$ cat src/rtl/branch_gen_unit.sv
// Branch generation unit for the dual-issue fetch front end.
// Decodes B/BZ in the fetched pair, picks the next even fetch PC and
// masks wrong-path branches while a redirect is in flight.
// Ports:
//   clk, rst (async, active low), fetch_next_in (advance enable),
//   pc_in, p0_ir_in, p1_ir_in, cond_flag_in
//   -> pc_next_out, ir0_invalid_out, flush_s1_out,
//      branch_taken_out, busy_out
module branch_gen_unit #(
   parameter int PC_W       = 9,
   parameter int IMM_W      = 8,
   parameter int BR_LAT     = 2,
   parameter int SIGNED_OFF = 0
) (
   input  logic            clk,
   input  logic            rst,
   input  logic            fetch_next_in,
   input  logic [PC_W-1:0] pc_in,
   input  logic [15:0]     p0_ir_in,
   input  logic [15:0]     p1_ir_in,
   input  logic            cond_flag_in,
   output logic [PC_W-1:0] pc_next_out,
   output logic            ir0_invalid_out,
   output logic            flush_s1_out,
   output logic            branch_taken_out,
   output logic            busy_out
);

   localparam int CNT_W = $clog2(BR_LAT);
   localparam int CH_N  = BR_LAT - 1;

   typedef enum logic {IDLE, SHADOW} state_t;

   state_t                     state_q, state_d;
   logic [CNT_W-1:0]           cnt_q, cnt_d;
   logic [CH_N-1:0][PC_W-1:0]  chain_q, chain_d;
   logic                       odd_q, odd_d;
   logic                       inv_q, inv_d;

   logic [PC_W-1:0] pc_q;
   logic [PC_W-1:0] tgt0, tgt1, tgt;
   logic            br0, br1, live, p0_tk, p1_tk, taken;
   logic            unused_ir;

   function automatic logic [PC_W-1:0] ext(input logic [IMM_W-1:0] imm);
      if (SIGNED_OFF != 0)
         ext = {{(PC_W-IMM_W){imm[IMM_W-1]}}, imm};
      else
         ext = {{(PC_W-IMM_W){1'b0}}, imm};
   endfunction

   function automatic logic is_br(input logic [15:0] ir, input logic c);
      is_br = (ir[15:13] == 3'b001) || ((ir[15:13] == 3'b011) && c);
   endfunction

   assign unused_ir = ^{p0_ir_in, p1_ir_in};

   // pc_q is the PC of the pair now in IR: pc_in delayed BR_LAT-1 advances
   assign pc_q = chain_q[CH_N-1];

   always_comb begin
      tgt0  = (pc_q | PC_W'(1)) + ext(p0_ir_in[IMM_W-1:0]);
      tgt1  = (pc_q + PC_W'(2)) + ext(p1_ir_in[IMM_W-1:0]);
      br0   = is_br(p0_ir_in, cond_flag_in);
      br1   = is_br(p1_ir_in, cond_flag_in);
      // detection is live only out of reset, advancing, and not shadowed
      live  = rst && fetch_next_in && (state_q == IDLE);
      p0_tk = live && br0 && !inv_q;
      p1_tk = live && br1;
      taken = p0_tk || p1_tk;
      tgt   = p0_tk ? tgt0 : tgt1;
   end

   always_comb begin
      pc_next_out = pc_in + PC_W'(2);
      unique case (1'b1)
         (rst && !fetch_next_in): pc_next_out = pc_in;
         taken:                   pc_next_out = {tgt[PC_W-1:1], 1'b0};
         default: ;
      endcase
   end

   always_comb begin
      state_d = state_q;
      cnt_d   = cnt_q;
      odd_d   = odd_q;
      inv_d   = inv_q;
      chain_d = chain_q;
      if (fetch_next_in) begin
         chain_d[0] = pc_in;
         for (int i = 1; i < CH_N; i++)
            chain_d[i] = chain_q[i-1];
         inv_d = 1'b0;
         unique case (state_q)
            IDLE: begin
               if (taken) begin
                  state_d = SHADOW;
                  cnt_d   = CNT_W'(BR_LAT - 1);
                  odd_d   = tgt[0];
               end
            end
            SHADOW: begin
               if (cnt_q == CNT_W'(1)) begin
                  // target pair arrives next: drop slot 0 if target was odd
                  state_d = IDLE;
                  inv_d   = odd_q;
                  odd_d   = 1'b0;
               end else begin
                  cnt_d = cnt_q - CNT_W'(1);
               end
            end
            default: state_d = IDLE;
         endcase
      end
   end

   always_ff @(posedge clk or negedge rst) begin
      if (!rst) begin
         state_q <= IDLE;
         cnt_q   <= '0;
         chain_q <= '0;
         odd_q   <= 1'b0;
         inv_q   <= 1'b0;
      end else begin
         state_q <= state_d;
         cnt_q   <= cnt_d;
         chain_q <= chain_d;
         odd_q   <= odd_d;
         inv_q   <= inv_d;
      end
   end

   assign ir0_invalid_out  = inv_q;
   assign flush_s1_out     = (state_q == SHADOW);
   assign busy_out         = (state_q == SHADOW);
   assign branch_taken_out = taken;

endmodule

$ cat config.mk
export PLATFORM = asap7
export DESIGN_NAME = branch_gen_unit
export DESIGN_NICKNAME = d
export VERILOG_FILES = /design/src/rtl/branch_gen_unit.sv
export SDC_FILE = /design/constraint.sdc
export NUM_CORES = 1
export LEC_CHECK = 0
export BUFFER_PORTS_ARGS = -buffer_cell BUFx2_ASAP7_75t_R
export CAP_MARGIN = 20
export CORE_ASPECT_RATIO = 1.75
export CORE_UTILIZATION = 45
export CORNER = TC
export CTS_BUF_LIST = BUFx8_ASAP7_75t_R
export CTS_CLUSTER_SIZE = 20
export DETAILED_ROUTE_END_ITERATION = 6
export PLACE_DENSITY = 0.71
export SETUP_SLACK_MARGIN = 10.0
export SYNTH_ARGS = -nofsm -noshare
export SYNTH_HDL_FRONTEND = slang
export SYNTH_SLANG_ARGS = --single-unit
$ cat constraint.sdc
# times in ps, capacitances in fF
create_clock -name clk -period 1023 [get_ports clk]
set_input_delay 306.9 -clock clk [delete_from_list [all_inputs] [get_ports clk]]
set_output_delay 306.9 -clock clk [all_outputs]
set_load 2 [all_outputs]
==> results of run 1 <==
## registers in the layout, summed over array words and instances (netlist names)
register,cells
odd_q,1
busy_out,1
ir0_invalid_out,1
chain_q,9
cnt_q,1
## path summary, 6_finish.rpt
| path | start | cells past startpoint | slack (ps) | endpoint |
|---|---|---|---|---|
| worst max-delay path | p1_ir_in[1] | 10 | 104 | pc_next_out[7] |
| worst min-delay path | odd_q$_DFFE_PN0P_ | 1 | 57 | odd_q$_DFFE_PN0P_ |
| worst max register to register | busy_out$_DFFE_PN0P_ | 5 | 746 | odd_q$_DFFE_PN0P_ |
| worst min register to register | odd_q$_DFFE_PN0P_ | 1 | 57 | odd_q$_DFFE_PN0P_ |
| max in group asynchronous | rst | 1 | 736 | chain_q[3]$_DFFE_PN0P_ |
| min in group asynchronous | rst | 1 | 269 | cnt_q$_DFFE_PN0P_ |
## layout by cell type (no fill, tap or decap), types with 6 or more instances in the layout
| master | count |
|---|---|
| AND2x2 | 28 |
| AND3x1 | 10 |
| AO21x1 | 18 |
| BUFx2 | 47 |
| DFFASRHQNx1 | 13 |
| INVx1 | 32 |
| NAND2x1 | 16 |
| OA211x2 | 8 |
| OA21x2 | 9 |
| OR3x1 | 6 |
| TIEHIx1 | 13 |
| XNOR2x2 | 21 |
| XOR2x2 | 11 |
## worst reg2reg max path, delay by kind of cell (launching register included)
family / cells / stage delay (ps)
AO/OA/AOI/OAI: 3 / 99
flip-flops: 1 / 74
AND/OR/NAND/NOR: 1 / 49
buffers and inverters: 1 / 48
## cell type report
cell class	instances	area [um^2]
flip-flops and latches	13	4.93
inverters	32	1.40
tie cells	13	0.569
repair buffers	47	3.43
clock buffers	3	0.525
multi-input cells	177	20.6
fillers	379	26.7
well taps	76	2.22
clock inverters	1	0.0583
## stage by stage
stage	hold WS (ps)	utilization [%]
floorplan	55.3	-
global placement	57.1	54.9
detailed placement	57.5	54.9
CTS	57.3	55.9
global route	59.4	55.9
finish	57.4	55.9
## where the power goes
part           internal, mW  total [mW]  switching [mW]
Clock                0.0102      0.0158         0.00567
Sequential           0.0151      0.0182         0.00311
Combinational        0.0260      0.0487          0.0227
## metal layers
metal  share of wire (%)  track usage [%]  vias to the layer above
M1                     -                -                      878
M2                    31             13.7                     1168
M3                    58             19.1                      112
M4                   6.8             1.89                       29
M5                   4.2             2.79                        0
M6                     0                0                        0
M7                     0                0                        -
## cell families after synthesis
logic type                 count (synthesis)
buffers and inverters                     40
other                                      1
DFF                                       13
adders and majority gates                  8
AOI/OAI and AO/OA                         64
and+or+nand+nor                           71
xor gates and xnor gates                  34
==> results_dict.tcl, run 1 <==
set metrics [dict create \
    end_kind "output pin" \
    leakage_nw 23.3 \
    ys_seq_area_share_pct 17.8 \
    grt_overflow 0 \
    wl_m2_um 184 \
    rows 38 \
    cts_hold_buf 0 \
    wl_m3_um 341 \
    cp_slowest_cell "AO221x2" \
    dp_cells 358 \
    ir_worst_vdd_mv 1.50 \
    worst-setup-path-type "input port to output pin" \
    cts_resized 0 \
    fin_crit_sh_pct 89.8 \
    path_clk_slew_ps 13 \
    rsz0062_at_grt "no" \
    grt_usage_pct 7.85 \
    cts_buffers 3 \
    status "finished clean" \
    cts_tree "built" \
    synth-main-ff-cell "DFFASRHQNx1" \
    cp_cell_sequence "BUFx2 -> XOR2x2 -> AND3x1 -> FAx1 -> AO221x2 -> OA211x2 -> OR3x1 -> XOR2x2 -> AOI211x1 -> BUFx2" \
    ant_nets 0 \
    dr.pass1.iters 3 \
    design_area_um2 33.7 \
    htree_levels 1 \
    avgRoutedWirePerCell_um 1.64 \
    yosys.area_share.simple_pct 23.1 \
    grt_pass1_vias 2285 \
    pre_cts_ws_ps 101 \
    start_util_pct 45.8 \
    ys.warnings.count 1 \
    synth.avg_cell_area_um2 0.120 \
    yosysUniqueCellTypes 37 \
    area_delta_synth_final_pct 22.0 \
    port_buffers 47 \
    drc 0 \
    yosysMostFrequentCell "INVx1" \
    p_total_uw 82.7 \
    clock-root-buffer "BUFx8" \
    die_area_um2 98.1 \
    ys_ff_latch 13 \
    syn_inst 231 \
    dr_wl_m4_um 40 \
    setup_ws_ps 104 \
    io_pins 58 \
    vias 2187 \
    finalSetupViolations 0 \
    worstSkewPairLatency_ps 43 \
    drt-total-wl_um 592 \
    final_cells 362 \
    core_um2 60.4 \
    netlist.area_leader.share_pct 17.8 \
    yosysTopAreaCell "DFFASRHQNx1" \
    arrival_ps 612 \
    max-clock-path-buffers 2 \
    grt_pass1_wl_um 970 \
    crit_path_max_fanout 4 \
    required_ps 716 \
    critPathMaxStageDelay_ps 47 \
    synth_fa_ha_area_share_pct 4.38 \
    hold_viol 0 \
    nets 334 \
    hp-class "flip-flop to flip-flop" \
    synth_xor_area_share_pct 19.8 \
    report.final.slew_viol_count 0 \
    period_needed_ps 919 \
    via_per_inst 6.04 \
    netlist_top_cells_area "DFFASRHQNx1 18%, XNOR2x2 12%, AND2x2 8.9%, XOR2x2 6.4%, AO21x1 5.7%" \
    tightest_slew_ps 115 \
    synth_comb_area_leader "compound AO/OA/AOI/OAI gates" \
    async_flop_share_pct 100 \
    powerDensity_nw_per_um2 2450 \
    routabilityCongestion 0.527 \
    clkSinkCount 13 \
    max_freq_mhz 1090 \
    cts_setup_buffers 0 \
    hpwl_um 510 \
    start_kind "input port" \
    crit_buf_inv 2 \
    skew_ps 1.02 \
    die_w_um 7.93 \
    first_iter_violations 32 \
    diodes 0 \
    synth_common_cells "32 x INVx1, 28 x AND2x2, 21 x XNOR2x2, 18 x AO21x1, 16 x NAND2x1" \
    grt_max_degree 17 \
    drive_gt1_share_pct 49.3 \
    synth-compound-area-share_pct 27.3 \
    path_delay_family "compound AO/OA/AOI/OAI gates" \
    slew_headroom_pct 64.2 \
    max-cap-violations 0 \
    placed_area_um2 33.2 \
    fin_tns_setup_ps 0 \
    fp.dieH_um 12.4 \
    syn_area_um2 27.7 \
]
Power figures use the tool's default switching activity.
==> run 2, diff against run 1 <==
- CORE_UTILIZATION: 45 -> 34
- PLACE_DENSITY: 0.71 -> not set
==> run 2 against run 1 <==
Net effect: clock skew is 0.41 ps higher; via count is 0.50% higher; power down 0.22%; sequential power barely moved; count of clock-buffer cells in the layout stayed put; die area is 25% higher; register-to-register slack gained 18 ps; flip-flop and latch count did not move; worst setup slack got worse by 6.8 ps; utilization shrank 12 points; first-iteration DRC count shrank 9.4%; clock power about the same.
==> results_dict.tcl, run 2 (synthesis gave the netlist of run 1 again) <==
set metrics [dict create \
    status "finished clean" \
    p_switching_uw 31.2 \
    max-clock-path-buffers 2 \
    first_iter_violations 29 \
    worstSetupStartpoint "p1_ir_in[1]" \
    die_w_um 8.82 \
    critPathMaxStageDelay_ps 49 \
    rows 43 \
    drive_gt1_share_pct 49.1 \
    cts_setup_buffers 0 \
    crit_path_max_fanout 4 \
    internal_power_uw 51.3 \
    routabilityCongestion 0.509 \
    avgRoutedWirePerCell_um 1.66 \
    hpwl_um 534 \
    path_clk_slew_ps 13 \
    seqPwrFrac_pct 22.3 \
    worstSkewPairLatency_ps 43 \
    drc 0 \
    vias 2198 \
    p_comb_share_pct 59.0 \
    slew_headroom_pct 73.5 \
    via_per_inst 5.89 \
    design_area_um2 34.1 \
    grt_pass1_vias 2209 \
    cts_hold_buf 0 \
    rsz0062_at_grt "no" \
    hp-class "flip-flop to flip-flop" \
    clkSinkCount 13 \
    drt-total-wl_um 620 \
    dr.pass1.iters 2 \
    grt_usage_pct 6.46 \
    final_common_cell "BUFx2" \
    report.final.slew_viol_count 0 \
    fin_tns_setup_ps 0 \
    fin_crit_sh_pct 90.5 \
    nets 335 \
    cp_cell_sequence "BUFx2 -> XOR2x2 -> AND3x1 -> FAx1 -> AO221x2 -> OA211x2 -> OR3x1 -> XOR2x2 -> AOI211x1 -> BUFx2" \
    placed_area_um2 33.5 \
    regMostFlops "chain_q" \
    cp_slowest_cell "AO221x2" \
    cts_tree "built" \
    power_frac_clock_pct 18.8 \
    start_kind "input port" \
    max-cap-violations 0 \
    core_um2 78.4 \
    ant_nets 0 \
    r2r_start "busy_out$_DFFE_PN0P_" \
    area_delta_synth_final_pct 23.3 \
    p_total_uw 82.5 \
    grt_overflow 0 \
    ir_worst_vdd_mv 0.591 \
    io_pins 58 \
    period_needed_ps 926 \
    skew_ps 1.43 \
    fp.dieH_um 13.9 \
    required_ps 716 \
    diodes 0 \
    powerDensity_nw_per_um2 2420 \
    cts_resized 0 \
    arrival_ps 619 \
    port_buffers 47 \
    worst-setup-path-type "input port to output pin" \
    finalSetupViolations 0 \
    grt_max_degree 17 \
    clock-root-buffer "BUFx8" \
    end_kind "output pin" \
    final_cell_mix "47 x BUFx2, 33 x INVx1, 28 x AND2x2, 21 x XNOR2x2, 18 x AO21x1" \
    htree_levels 1 \
    cts_buffers 3 \
    largest_reg_flops 9 \
    hp-start "odd_q$_DFFE_PN0P_" \
    hold_viol 0 \
    max_freq_mhz 1080 \
    nFillCells 483 \
    p_sw_share_pct 37.8 \
    die_area_um2 123 \
    grt_pass1_wl_um 1000 \
    tightest_slew_ps 84.7 \
    leakage_nw 23.4 \
    start_util_pct 35.3 \
]
-- run 2: layout make-up --
class | count | area [um^2] | area share (%)
flip-flops and latches | 13 | 4.93 | 14.5
clock inverters | 1 | 0.0437 | 0.128
multi-input cells | 177 | 20.6 | 60.5
inverters | 32 | 1.40 | 4.10
repair buffers | 48 | 3.51 | 10.3
tie cells | 13 | 0.569 | 1.67
well taps | 86 | 2.51 | 7.35
clock buffers | 3 | 0.525 | 1.54
-- run 2: worst paths after layout --
kind | end | slack, ps | cells after the start
hold reg to reg | odd_q$_DFFE_PN0P_ | 57 | 1
max in group asynchronous | chain_q[0]$_DFFE_PN0P_ | 737 | 1
setup / recovery | pc_next_out[7] | 97 | 10
min in group asynchronous | busy_out$_DFFE_PN0P_ | 268 | 1
hold / removal | odd_q$_DFFE_PN0P_ | 57 | 1
setup reg to reg | odd_q$_DFFE_PN0P_ | 764 | 5
-- run 2: stage by stage --
step / hold WS [ps] / setup slack, ps / cells / utilization [%]
CTS: 57.8 / 95.0 / 373 / 43.5
global placement: 57.5 / 96.5 / 369 / 42.8
finish: 57.5 / 97.3 / 373 / 43.5
global route: 59.9 / 90.0 / 373 / 43.5
detailed placement: 57.9 / 96.0 / 369 / 42.8
floorplan: 55.3 / 155 / 243 / -
-- run 2: worst max-delay path, delay by kind of cell --
family / cells / cell delay, ps
buffers and inverters: 2 / 46
AO/OA/AOI/OAI: 3 / 106
AND/OR/NAND/NOR: 2 / 60
adder cells (fa/ha/maj): 1 / 26
XOR/XNOR: 2 / 71
-- run 2: layer usage --
| layer | global-route usage [%] | wire length [um] |
|---|---|---|
| M3 | 15.2 | 346 |
| M2 | 11.5 | 211 |
| M5 | 2.89 | 31 |
| M6 | 0 | 0 |
| M7 | 0 | 0 |
| M4 | 1.32 | 31 |
-- run 2: power by group through the flow --
stage | Clock, mW | Combinational (mW) | Sequential [mW]
floorplan | 0 | 0.0401 | 0.0175
global placement | 0 | 0.0487 | 0.0186
detailed placement | 0 | 0.0487 | 0.0186
CTS | 0.0158 | 0.0490 | 0.0184
global route | 0.0164 | 0.0511 | 0.0187
finish | 0.0155 | 0.0487 | 0.0184
==> run 3, diff against run 2 <==
- CORE_ASPECT_RATIO: 1.75 -> not set
==> run 3 against run 2 <==
Net effect: die area down 1.1%; sequential share of layout area grew 0.25 points; power about the same; critical path depth is the same; global-route usage decreased by 0.49 points; cell count down 5.4%; clock power barely moved; register-to-register slack about the same; routed wire length is 4.4% lower; count of clock-buffer cells in the layout is the same; first-iteration DRC count up 62%; design area down 1.7%; critical path type unchanged; largest power group unchanged; highest routed layer unchanged.
==> results_dict.tcl, run 3 (synthesis gave the netlist of run 1 again) <==
set metrics [dict create \
    slew_headroom_pct 74.5 \
    cts_tree "built" \
    status "finished clean" \
    via_per_inst 6.31 \
    cts_setup_buffers 0 \
    path_clk_slew_ps 13 \
    core_um2 79.9 \
    powerDensity_nw_per_um2 2460 \
    regMostFlops "chain_q" \
    hold_viol 0 \
    dr.pass1.iters 4 \
    first_iter_violations 47 \
    start_kind "input port" \
    start_util_pct 34.6 \
    max_freq_mhz 1080 \
    port_buffers 47 \
    fin_crit_sh_pct 90.5 \
    arrival_ps 619 \
    hpwl_um 498 \
    multiInputGateArea_um2 20.6 \
    grt_pass1_wl_um 958 \
    report.final.slew_viol_count 0 \
    die_w_um 11.0 \
    clock-root-buffer "BUFx8" \
    period_needed_ps 926 \
    area_delta_synth_final_pct 21.2 \
    worstSkewPairLatency_ps 43 \
    grt_overflow 0 \
    drt-total-wl_um 593 \
    final_util_pct 42.0 \
    required_ps 716 \
    grt_max_degree 17 \
    drc 0 \
    seq_area_um2 4.93 \
    grt_pass1_vias 2208 \
    vias 2229 \
    rsz0062_at_grt "no" \
    max-clock-path-buffers 2 \
    largest_reg_flops 9 \
    drive_gt1_share_pct 49.1 \
    skew_ps 1.15 \
    cts_buffers 3 \
    r2r_cells 5 \
    htree_levels 1 \
    ir_worst_vdd_mv 0.557 \
    avgRoutedWirePerCell_um 1.68 \
    leakage_nw 23.4 \
    nets 335 \
    final_common_cell "BUFx2" \
    hp-class "flip-flop to flip-flop" \
    grt_usage_pct 5.97 \
    ant_nets 0 \
    end_kind "output pin" \
    nFillCells 476 \
    tightest_slew_ps 81.5 \
    finalSetupViolations 0 \
    clkSinkCount 13 \
    fp.dieH_um 11.0 \
    diodes 0 \
    placed_area_um2 33.0 \
    cts_hold_buf 0 \
    final_cell_mix "47 x BUFx2, 33 x INVx1, 28 x AND2x2, 21 x XNOR2x2, 18 x AO21x1" \
    io_pins 58 \
    worst-setup-path-type "input port to output pin" \
    max-cap-violations 0 \
    crit_path_max_fanout 4 \
    design_area_um2 33.5 \
    hold_depth 1 \
    routabilityCongestion 0.512 \
    rows 33 \
    die_area_um2 121 \
    fin_tns_setup_ps 0 \
    cts_resized 0 \
]
## run 3: cell counts in the layout (fill, tap and decap cells not counted)
Identical to the previous run, type by type.
## run 3: worst paths after layout
kind / start / endpoint / slack, ps
setup / recovery: p1_ir_in[1] / pc_next_out[7] / 97
hold / removal: odd_q$_DFFE_PN0P_ / odd_q$_DFFE_PN0P_ / 57
setup reg to reg: busy_out$_DFFE_PN0P_ / odd_q$_DFFE_PN0P_ / 764
hold reg to reg: odd_q$_DFFE_PN0P_ / odd_q$_DFFE_PN0P_ / 57
max in group asynchronous: rst / chain_q[8]$_DFFE_PN0P_ / 737
min in group asynchronous: rst / odd_q$_DFFE_PN0P_ / 269
## run 3: worst max-delay path: stages
cell and delay [ps]:
BUFx2 20, XOR2x2 37, AND3x1 29, FAx1 25
AO221x2 48, OA211x2 40, OR3x1 29, XOR2x2 36
AOI211x1 19, BUFx2 27
## run 3: area by class of cell
| type | instances | share of cell area [%] |
|---|---|---|
| tap | 66 | 5.74 |
| clock buffer | 3 | 1.57 |
| timing repair buffer | 48 | 10.5 |
| tie | 13 | 1.70 |
| multi-input combinational | 177 | 61.5 |
| clock inverter | 1 | 0.130 |
| sequential | 13 | 14.7 |
| inverter | 32 | 4.18 |
## run 3: metrics by stage
step | total power [mW] | hold slack (ps) | setup slack, ps | cells
after global placement | 0.0670 | 56.6 | 99.0 | 349
after floorplan | 0.0576 | 55.3 | 155 | 243
after global routing | 0.0860 | 59.7 | 86.3 | 353
after detailed placement | 0.0670 | 57.5 | 98.8 | 349
final | 0.0826 | 57.2 | 97.3 | 353
after CTS | 0.0829 | 57.5 | 97.4 | 353
## run 3: metal layers
metal	vias to the layer above	wire (um)	part of all wire [%]	global-route usage, %
M4	32	41	6.9	1.31
M5	0	27	4.6	1.84
M6	0	0	0	0
M1	881	-	-	-
M7	-	0	0	0
M3	100	279	47	12.0
M2	1216	245	41	13.8
## run 3: power by group
part	switching (mW)	internal [mW]
Combinational	0.0224	0.0261
Sequential	0.00322	0.0151
Clock	0.00560	0.0101
Total	0.0312	0.0513
